===== src/rtl/pc_gen_pkg.sv =====
// Shared types for the program-counter generator.
package pc_gen_pkg;

    typedef enum logic [1:0] {
        BOOT  = 2'd0,
        RUN   = 2'd1,
        REDIR = 2'd2
    } state_t;

endpackage


===== src/rtl/pc_fetch_counter.sv =====
// Free-running wrap-around event counter with enable and async active-low reset.
module pc_fetch_counter #(
    parameter int CNT_W = 16
) (
    input  logic             clk,
    input  logic             rst_n,
    input  logic             i_en,
    output logic [CNT_W-1:0] o_cnt
);

    logic [CNT_W-1:0] r_cnt;

    always_ff @(posedge clk or negedge rst_n) begin
        if (!rst_n) begin
            r_cnt <= '0;
        end else if (i_en) begin
            r_cnt <= r_cnt + CNT_W'(1);
        end
    end

    assign o_cnt = r_cnt;

endmodule


===== src/rtl/pc_gen.sv =====
// Program-counter generator: fetch handshake, redirects with epoch tagging, fetch counter.
// Build option PC_MISALIGN_TRAP_EN rejects misaligned redirects and reports them.
//
//   state | meaning
//   BOOT  | first cycle after reset release, no fetch
//   RUN   | sequential fetch, request valid unless stalled
//   REDIR | one-cycle bubble after an accepted redirect
module pc_gen
    import pc_gen_pkg::*;
#(
    parameter int              XLEN      = 32,
    parameter logic [XLEN-1:0] RESET_VEC = '0,
    parameter int              INC       = 4,
    parameter int              CNT_W     = 16
) (
    input  logic             clk,
    input  logic             rst_n,
    input  logic             stall_i,
    input  logic             redirect_valid_i,
    input  logic [XLEN-1:0]  redirect_target_i,
    output logic             fetch_valid_o,
    input  logic             fetch_ready_i,
    output logic [XLEN-1:0]  pc_o,
    output logic [XLEN-1:0]  pc_plus_o,
    output logic             fetch_epoch_o,
    output logic [CNT_W-1:0] fetch_cnt_o,
    output logic             misalign_o,
    output logic [XLEN-1:0]  misalign_addr_o
);

    state_t          r_state;
    logic [XLEN-1:0] r_pc;
    logic            r_epoch;
    logic            w_fetch_valid;
    logic            w_fire;
    logic            w_redir;
    logic [XLEN-1:0] w_target;

    assign w_fetch_valid = (r_state == RUN) && !stall_i;
    assign w_fire        = w_fetch_valid && fetch_ready_i;

`ifdef PC_MISALIGN_TRAP_EN
    logic            w_misalign;
    logic            r_misalign;
    logic [XLEN-1:0] r_misalign_addr;

    assign w_misalign = redirect_valid_i && (redirect_target_i[1:0] != 2'b00);
    assign w_redir    = redirect_valid_i && !w_misalign;
    assign w_target   = redirect_target_i;

    always_ff @(posedge clk or negedge rst_n) begin
        if (!rst_n) begin
            r_misalign      <= 1'b0;
            r_misalign_addr <= '0;
        end else begin
            r_misalign <= w_misalign;
            if (w_misalign) begin
                r_misalign_addr <= redirect_target_i;
            end
        end
    end

    assign misalign_o      = r_misalign;
    assign misalign_addr_o = r_misalign_addr;
`else
    // Misaligned targets are silently aligned down to a word boundary.
    assign w_redir         = redirect_valid_i;
    assign w_target        = redirect_target_i & {{(XLEN-2){1'b1}}, 2'b00};
    assign misalign_o      = 1'b0;
    assign misalign_addr_o = '0;
`endif

    always_ff @(posedge clk or negedge rst_n) begin
        if (!rst_n) begin
            r_state <= BOOT;
            r_pc    <= RESET_VEC;
            r_epoch <= 1'b0;
        end else if (w_redir) begin
            r_state <= REDIR;
            r_pc    <= w_target;
            r_epoch <= ~r_epoch;
        end else begin
            r_state <= RUN;
            if (w_fire) begin
                r_pc <= r_pc + XLEN'(INC);
            end
        end
    end

    pc_fetch_counter #(
        .CNT_W (CNT_W)
    ) u_fetch_counter (
        .clk   (clk),
        .rst_n (rst_n),
        .i_en  (w_fire),
        .o_cnt (fetch_cnt_o)
    );

    assign fetch_valid_o = w_fetch_valid;
    assign pc_o          = r_pc;
    assign pc_plus_o     = r_pc + XLEN'(INC);
    assign fetch_epoch_o = r_epoch;

endmodule


===== config.mk =====
export PLATFORM = ihp-sg13g2
export DESIGN_NAME = pc_gen
export DESIGN_NICKNAME = d
export VERILOG_FILES = /design/src/rtl/pc_gen_pkg.sv /design/src/rtl/pc_fetch_counter.sv /design/src/rtl/pc_gen.sv
export SDC_FILE = /design/constraint.sdc
export NUM_CORES = 1
export LEC_CHECK = 0
export BUFFER_PORTS_ARGS = -buffer_cell sg13g2_buf_2
export CORE_ASPECT_RATIO = 2
export CORE_MARGIN = 20
export CORE_UTILIZATION = 32
export DETAILED_ROUTE_END_ITERATION = 16
export PLACE_DENSITY = 0.64
export SLEW_MARGIN = 0
export SYNTH_ARGS = -nofsm -noshare
export SYNTH_HDL_FRONTEND = slang
export SYNTH_HIERARCHICAL = 1
export SYNTH_SLANG_ARGS = --single-unit

===== constraint.sdc =====
create_clock -name clk -period 3.75 [get_ports clk]
set_input_delay 0.75 -clock clk [delete_from_list [all_inputs] [get_ports clk]]
set_output_delay 0.75 -clock clk [all_outputs]
set_load 0.02 [all_outputs]

==> Word-level counts from Yosys, hierarchy flattened <==
Index checks and enable logic that the tools add are counted.
W data, S select, Z words.
{ "word_totals": {"register_bits": 51, "output_inout_bits": 115, "input_bits": 37} }
{ "op_classes": {"n_bitwise": 1, "mux": 3, "eq_ne": 1, "n_addsub": 2, "n_reduce_logical": 4} }
{ "ops": {"columns": ["op", "n"], "rows": [
  ["$mux W32", 2],
  ["$add A32 B3 Y32 const B", 1],
  ["$add A16 B1 Y16 const B", 1],
  ["$eq A2 B1 Y1 const B", 1],
  ["$logic_and A1 B1 Y1", 2],
  ["$mux W2", 1],
  ["$reduce_bool A2 Y1", 1],
  ["$logic_not A1 Y1", 1],
  ["$not A1 Y1", 1]
]} }

==> Depth between registers and ports, before layout <==
Gate-level depths: netlist of run 1.
{ "depth": {"word_depth": 5, "depth_mapped": 9} }

==> Modules after synthesis <==
Netlist of run 1, hierarchy kept.
{ "modules_own_cells": {"columns": ["module", "area_each_um2", "seq_area_each_um2", "instances", "cells_per_inst"], "rows": [
  ["pc_gen", 4394.4, 1616.6, 1, 308],
  ["pc_fetch_counter", 1210.2, 783.8, 1, 53]
]} }

==> Worst setup path after synthesis of run 1 <==
No wires, ideal clock.
{ "synth_timing": {"path_type": "input-to-reg", "start": "input stall_i", "end": "register u_fetch_counter.r_cnt[14] (netlist: u_fetch_counter/o_cnt[14])", "required_ps": 3625, "setup_time_ps": 125, "n_path_buf": 2, "setup_slack_ps": 1603, "path_stages": 9, "t_arrival_ps": 2022, "cell_sequence": "nand2b_1 or2_1 buf_1 inv_1 buf_1 nand4_1 nor3_2 nand4_1 xnor2_1"} }
{ "synth_via": {"elab_chain_cells": 3} }
{ "synth_rtl": {"columns": ["item", "line_no", "text"], "rows": [
  ["from (decl)", "pc_gen.sv:18", "input logic stall_i,"],
  ["$logic_not A1 Y1", "pc_gen.sv:39", "assign w_fetch_valid = (r_state == RUN) && !stall_i;"],
  ["$logic_and A1 B1 Y1", "pc_gen.sv:39", null],
  ["$logic_and A1 B1 Y1", "pc_gen.sv:40", "assign w_fire = w_fetch_valid && fetch_ready_i;"],
  ["via w_fire", "pc_gen.sv:35", "logic w_fire;"],
  ["to (signal assigned)", "pc_fetch_counter.sv:17", "r_cnt <= r_cnt + CNT_W'(1);"],
  ["to (decl)", "pc_fetch_counter.sv:11", "logic [CNT_W-1:0] r_cnt;"]
]} }
The timed path passes the listed nets, and every way through them passes these cells.
A chain may end at the register's enable or synchronous reset.

==> Worst setup path in the final report of run 1 <==
{ "layout_timing": {"start": "register r_pc[12] (netlist: pc_o[12])", "end": "output pc_plus_o[24]"} }
{ "layout_via": {"elab_chain_cells": 1} }
{ "layout_rtl": {"columns": ["item", "line_no", "text"], "rows": [
  ["from (decl)", "pc_gen.sv:32", "logic [XLEN-1:0] r_pc;"],
  ["from (signal assigned)", "pc_gen.sv:80", "r_pc <= w_target;"],
  ["from (signal assigned)", "pc_gen.sv:85", "r_pc <= r_pc + XLEN'(INC);"],
  ["$add A32 B3 Y32", "pc_gen.sv:101", "assign pc_plus_o = r_pc + XLEN'(INC);"],
  ["to (decl)", "pc_gen.sv:24", "output logic [XLEN-1:0] pc_plus_o,"]
]} }
Every way passes these cells.

==> qor.yml, run 1 <==
timing:
  rsz0062_at_grt: "no"
  maxSlewViolCount: 0
  finClkSkew_ns: 0.00328
  tightestPinTransition_ns: 0.435
  final.period_utilization: 0.706
  maxSlewHeadroom: 0.826
  final-setup-viol-count: 0
  min_period_ns: 2.65
  whs_ns: 0.266
  drv_fanout: 0
  hold_viol: 0
  setup_tns_ns: 0
  fmax_mhz: 377
synthesis:
  ys_seq_elements: 49
  syn_avg_cell_area_um2: 15.5
  ys_warn_count: 4
  synthFlopType: "dfrbpq_1"
  synth_top_area_frac: 0.428
  synth_seq_area_share: 0.428
  synth_common_cells: "49 x dfrbpq_1, 48 x nand2_1, 47 x buf_1"
  synth_cells: 361
  synth.largest_area_cell: "dfrbpq_1"
  synth_area_leaders: "dfrbpq_1 43%, xor2_1 9.8%, xnor2_1 9.3%"
  syn-cell-area_um2: 5600
  yosysMostFrequentCell: "dfrbpq_1"
  synth_cell_type_count: 28
power:
  vdd_drop_max_uv: 3230
  powerDensity_nw_per_um2: 201
  swShare: 0.243
  p_leak_nw: 650
  p_comb_frac: 0.176
  pwr-share-seq: 0.591
  switching_power_uw: 336
  clkPwrFrac: 0.234
  p_int_mw: 1.05
detailed_routing:
  route.detailed.drc: 0
  post_drt_wl_per_cell_um: 29.0
  firstDrtPassIters: 4
  drt_iter0_drc: 102
  wl_metal3_mm: 6.52
  wl_metal2_mm: 7.48
  wl_metal4_um: 365
  top_layer_used: "Metal4"
  vias_per_cell: 5.62
  vias: 2788
  wirelength_mm: 14.4
  ant_nets: 0
critical_path:
  worstPathCellList: "nand4_1, nor4_1, and2_1, nand3_1, xnor2_1, buf_2"
  start_kind: "register"
  critPathSlowestCell: "nor4_1"
  cp_max_fo: 7
  cp.required_ns: 3.00
  slowest_delay_ns: 0.43
  cp_data_arrival_time_ns: 1.90
  cp-end-kind: "primary output"
  worstSetupPathType: "reg -> out"
die:
  core_area_um2: 16900
  n_tap_cell: 0
  num_rows: 48
  die-area_um2: 30300
  initial_utilization: 0.332
  io_pins: 152
  die_x_um: 134
  die_y_um: 227
place:
  dp_hpwl_mm: 11.8
  gp_congestion: 0.611
  dp.cells: 480
  port_buffers: 112
grt:
  grt_pass1_vias: 2827
  grtUsageTotal: 0.0657
  overflow: 0
  antenna_found_initial: 0
  grt_pass1_wl_mm: 21.2
  grt_max_degree: 9
layout:
  nNetsFinal: 528
  drive_gt1_frac: 0.258
  instances_no_fill: 496
  syn_to_final_growth_pct: 22.8
  antenna_cells: 0
clocking:
  hold_buffers: 0
  clkSinkCount: 49
  cts_tree: "done"
  cts-buffers-inserted: 9
  clock_path_buffers: 2
  cts_resized: 0
  clock_latency_ns: 0.18
  cts_setup_buffers: 0
  htree_levels: 3
  clk_pin_slew_ns: 0.03
  root_buffer: "buf_8"
run:
  max_cap_violations: 0
status:
  outcome: "complete, no violations"
worst_hold_path:
  hp-class: "reg -> reg"
[state kept, by name, indices dropped and copies added, names as in the netlist]
| name | flops |
|---|---|
| fetch_epoch_o | 1 |
| pc_o | 30 |
| r_state | 2 |
| u_fetch_counter/o_cnt | 16 |
[worst paths after layout]
path,start,to,slack [ns],depth (start not counted)
max,pc_o[12]$_DFFE_PN0P_,pc_plus_o[24],1.10,6
min,fetch_epoch_o$_DFFE_PN0P_,fetch_epoch_o$_DFFE_PN0P_,0.27,1
max reg2reg,pc_o[3]$_DFFE_PN0P_,pc_o[21]$_DFFE_PN0P_,2.04,5
min reg2reg,fetch_epoch_o$_DFFE_PN0P_,fetch_epoch_o$_DFFE_PN0P_,0.27,1
max in group asynchronous,rst_n,pc_o[7]$_DFFE_PN0P_,2.16,4
min in group asynchronous,rst_n,fetch_epoch_o$_DFFE_PN0P_,0.77,1
[cells in the final DEF, fill, tap and decap left out, drive strengths merged, types with 14 or more instances in the layout]
cell and instances:
dfrbpq 49, o21ai 27, nand4 21, nand3 25, xor2 38, xnor2 36
tielo 37, nand2 49, nor2 14, buf 144
[cell type report]
| class | count | area [um^2] |
|---|---|---|
| tie | 37 | 269 |
| clock inverter | 7 | 38.1 |
| fill | 1095 | 10000 |
| multi-input combinational | 253 | 2750 |
| inverter | 6 | 32.7 |
| clock buffer | 9 | 212 |
| timing repair buffer | 135 | 1180 |
| sequential | 49 | 2400 |
[stage by stage]
step / area (um^2) / setup WS [ns] / power [mW] / util
floorplan: 5870 / 1.60 / 0.960 / -
global placement: 6630 / 1.30 / 1.06 / 0.393
detailed placement: 6630 / 1.27 / 1.07 / 0.393
CTS: 6880 / 1.06 / 1.39 / 0.407
global route: 6880 / 0.889 / 1.44 / 0.407
finish: 6880 / 1.10 / 1.38 / 0.407
[critical path: cells and delay by family, from the launching register on]
family | cells | cell delay, ns
and+or+nand+nor | 4 | 1.23
DFF | 1 | 0.27
xor gates and xnor gates | 1 | 0.12
buffers and inverters | 1 | 0.11
[power by group through the flow]
stage / sequential, mW / combinational, mW / clock (mW)
floorplan: 0.844 / 0.116 / 0
global placement: 0.822 / 0.241 / 0
detailed placement: 0.824 / 0.244 / 0
CTS: 0.818 / 0.245 / 0.329
global route: 0.825 / 0.264 / 0.353
finish: 0.818 / 0.243 / 0.323
[routing by layer]
metal	vias to the layer above	track usage
Metal5	-	0
Metal2	1288	0.170
Metal1	1440	-
Metal3	60	0.101
Metal4	0	0
[cells by family after synthesis]
family,share of synthesized area
buffers and inverters,0.0800
XOR/XNOR,0.192
multiplexers,0.00971
AO/OA/AOI/OAI,0.0456
flip-flops,0.428
AND/OR/NAND/NOR,0.243
other,0.00129
No activity file was read; power rests on OpenSTA's default activity.
==> inputs of run 2 (changes only) <==
- PLACE_DENSITY: 0.64 -> 0.66
- clock period: 3.75 -> 2.3 ns (I/O delays scaled with it)
==> run 2 against run 1 <==
Global-route usage is 0.23 points higher. Non-clock buffer count grew 13. Setup slack worse by 0.99 ns. Cell area grew 1.5%. Clock skew rose by 0.0011 ns. Sequential share of layout area shrank 0.53 points. Die area unchanged. Sequential power grew 63%. Count of clock-buffer cells in the layout unchanged. Critical path depth did not move.
==> qor.yml, run 2 (synthesized netlist as in run 1, its figures left out) <==
clocking:
  clock_path_buffers: 2  # unchanged
  clk_pin_slew_ns: 0.03  # about the same
  cts-buffers-inserted: 9  # unchanged
  cts_tree: "done"
  cts_resized: 0  # unchanged
  clock_latency_ns: 0.18  # about the same
  clkSinkCount: 49  # unchanged
  htree_levels: 3  # unchanged
  root_buffer: "buf_8"
  hold_buffers: 0  # unchanged
  cts_setup_buffers: 0  # unchanged
die:
  num_rows: 48  # unchanged
  core_area_um2: 16900  # unchanged
  n_tap_cell: 0  # unchanged
  die_y_um: 227  # unchanged
  die_x_um: 134  # unchanged
  die-area_um2: 30300  # unchanged
  io_pins: 152  # unchanged
  initial_utilization: 0.332  # unchanged
timing:
  whs_ns: 0.265  # -0.000281 ns
  drv_fanout: 0  # unchanged
  finClkSkew_ns: 0.00442  # +0.00113 ns
  final.period_utilization: 0.953
  rsz0062_at_grt: "yes"
  maxSlewViolCount: 0  # unchanged
  setup_tns_ns: 0  # unchanged
  hold_viol: 0  # unchanged
  setup_ws_ns: 0.109  # -0.992 ns
  tightestPinTransition_ns: 0.407  # -0.0284 ns
  maxSlewHeadroom: 0.838  # +0.0113
  final-setup-viol-count: 0  # unchanged
  min_period_ns: 2.19
  fmax_mhz: 456
place:
  place_area_um2: 6720  # +1.3%
  port_buffers: 112  # unchanged
  dp_hpwl_mm: 12.2  # +3.0%
  dp_slack_ns: 0.298  # -0.969 ns
  gp_congestion: 0.599  # -1.9%
worst_hold_path:
  hold_end: "fetch_epoch_o$_DFFE_PN0P_"
  hold_depth: 1  # unchanged
  worstHoldStart: "fetch_epoch_o$_DFFE_PN0P_"
  hp-class: "reg -> reg"
layout:
  syn_to_final_growth_pct: 24.7
  multi_input_area_um2: 2750  # unchanged
  drive_gt1_frac: 0.257  # -0.000697
  fin_area_um2: 6990  # +1.5%
  antenna_cells: 0  # unchanged
  layout_commonest_cell: "buf_2"
  utilization: 0.414  # +0.00623
  seq_area_um2: 2400  # unchanged
  mostFrequentLayoutCells: "114 x buf_2, 49 x dfrbpq_1, 48 x nand2_1"
  n_fill_cell: 1102  # +0.64%
  largest_reg_flops: 30  # unchanged
  nNetsFinal: 541  # +2.5%
detailed_routing:
  wl_metal4_um: 264  # -28%
  route.detailed.drc: 0  # unchanged
  post_drt_wl_per_cell_um: 28.5  # -1.6%
  wirelength_mm: 14.5  # +0.93%
  vias_per_cell: 5.55  # -1.2%
  drt_iter0_drc: 81  # -21%
  wl_metal3_mm: 6.50  # -0.38%
  ant_nets: 0  # unchanged
  firstDrtPassIters: 4  # unchanged
  vias: 2826  # +1.4%
  wl_metal2_mm: 7.74  # +3.5%
grt:
  grt_max_degree: 9  # unchanged
  metal3_usage: 0.101  # -0.000471
  grtUsagemetal4: 0  # unchanged
  grtUsageTotal: 0.0680  # +0.00232
  overflow: 0  # unchanged
  use_metal2: 0.181  # +0.0113
  grt_pass1_vias: 2945  # +4.2%
  grt_pass1_wl_mm: 21.8  # +3.2%
  antenna_found_initial: 0  # unchanged
  grt-busiest-layer: "Metal2"
critical_path:
  start_kind: "register"
  r2r_slack_ns: 0.67  # -1.37 ns
  r2r-end: "u_fetch_counter/o_cnt[14]$_DFFE_PN0P_"
  cp.required_ns: 1.84  # -1.16 ns
  cp-end-kind: "primary output"
  slowest_delay_ns: 0.41  # -0.02 ns
  cp_num_buf_inv: 1  # unchanged
  worstPathCellList: "nand4_1, nor4_1, and2_1, nand3_1, xnor2_1, buf_2"
  reg2reg_depth: 7  # +2
  worstSetupPathType: "reg -> out"
  cp_max_fo: 7  # unchanged
  path_delay_family: "simple AND/OR/NAND/NOR gates"
  r2r_start: "r_state[1]$_DFF_PN0_"
  cp_data_arrival_time_ns: 1.73  # -0.17 ns
  critPathSlowestCell: "nor4_1"
power:
  powerDensity_nw_per_um2: 322  # +60%
  p_leak_nw: 642  # -1.2%
  vdd_drop_max_uv: 2590  # -20%
run:
  max_cap_violations: 0  # unchanged
status:
  outcome: "complete, no violations"
==> run 2: worst max-delay path by stage <==
stage,slack (ns),endpoint,cells past startpoint,from
floorplan,0.44,u_fetch_counter/o_cnt[14]$_DFFE_PN0P_,9,stall_i
global placement,0.31,pc_o[23]$_DFFE_PN0P_,10,stall_i
detailed placement,0.30,pc_o[23]$_DFFE_PN0P_,10,stall_i
CTS,0.11,pc_plus_o[24],6,pc_o[13]$_DFFE_PN0P_
global route,-0.008,pc_plus_o[24],6,pc_o[12]$_DFFE_PN0P_
finish,0.11,pc_plus_o[24],6,pc_o[12]$_DFFE_PN0P_
==> run 2: per-layer routing <==
layer	vias to the layer above	share of wire
Metal5	-	0
Metal4	0	0.018
Metal2	1315	0.53
Metal3	45	0.45
Metal1	1466	-
==> run 2: area by class of cell <==
| cell class | instances | area share |
|---|---|---|
| timing repair buffer | 148 | 0.184 |
| multi-input combinational | 253 | 0.393 |
| clock buffer | 9 | 0.0304 |
| clock inverter | 7 | 0.00545 |
| inverter | 6 | 0.00467 |
| tie | 37 | 0.0384 |
| sequential | 49 | 0.343 |
==> run 2: report_power, final <==
part	internal [mW]	switching, mW
sequential	1.26	0.0774
combinational	0.158	0.242
clock	0.297	0.223
==> run 2: stage by stage <==
stage          power, mW  std cells
2_1_floorplan       1.57        397
3_3_place_gp        1.74        491
3_5_place_dp        1.74        491
4_1_cts             2.27        507
5_1_grt             2.34        509
6_report            2.25        509
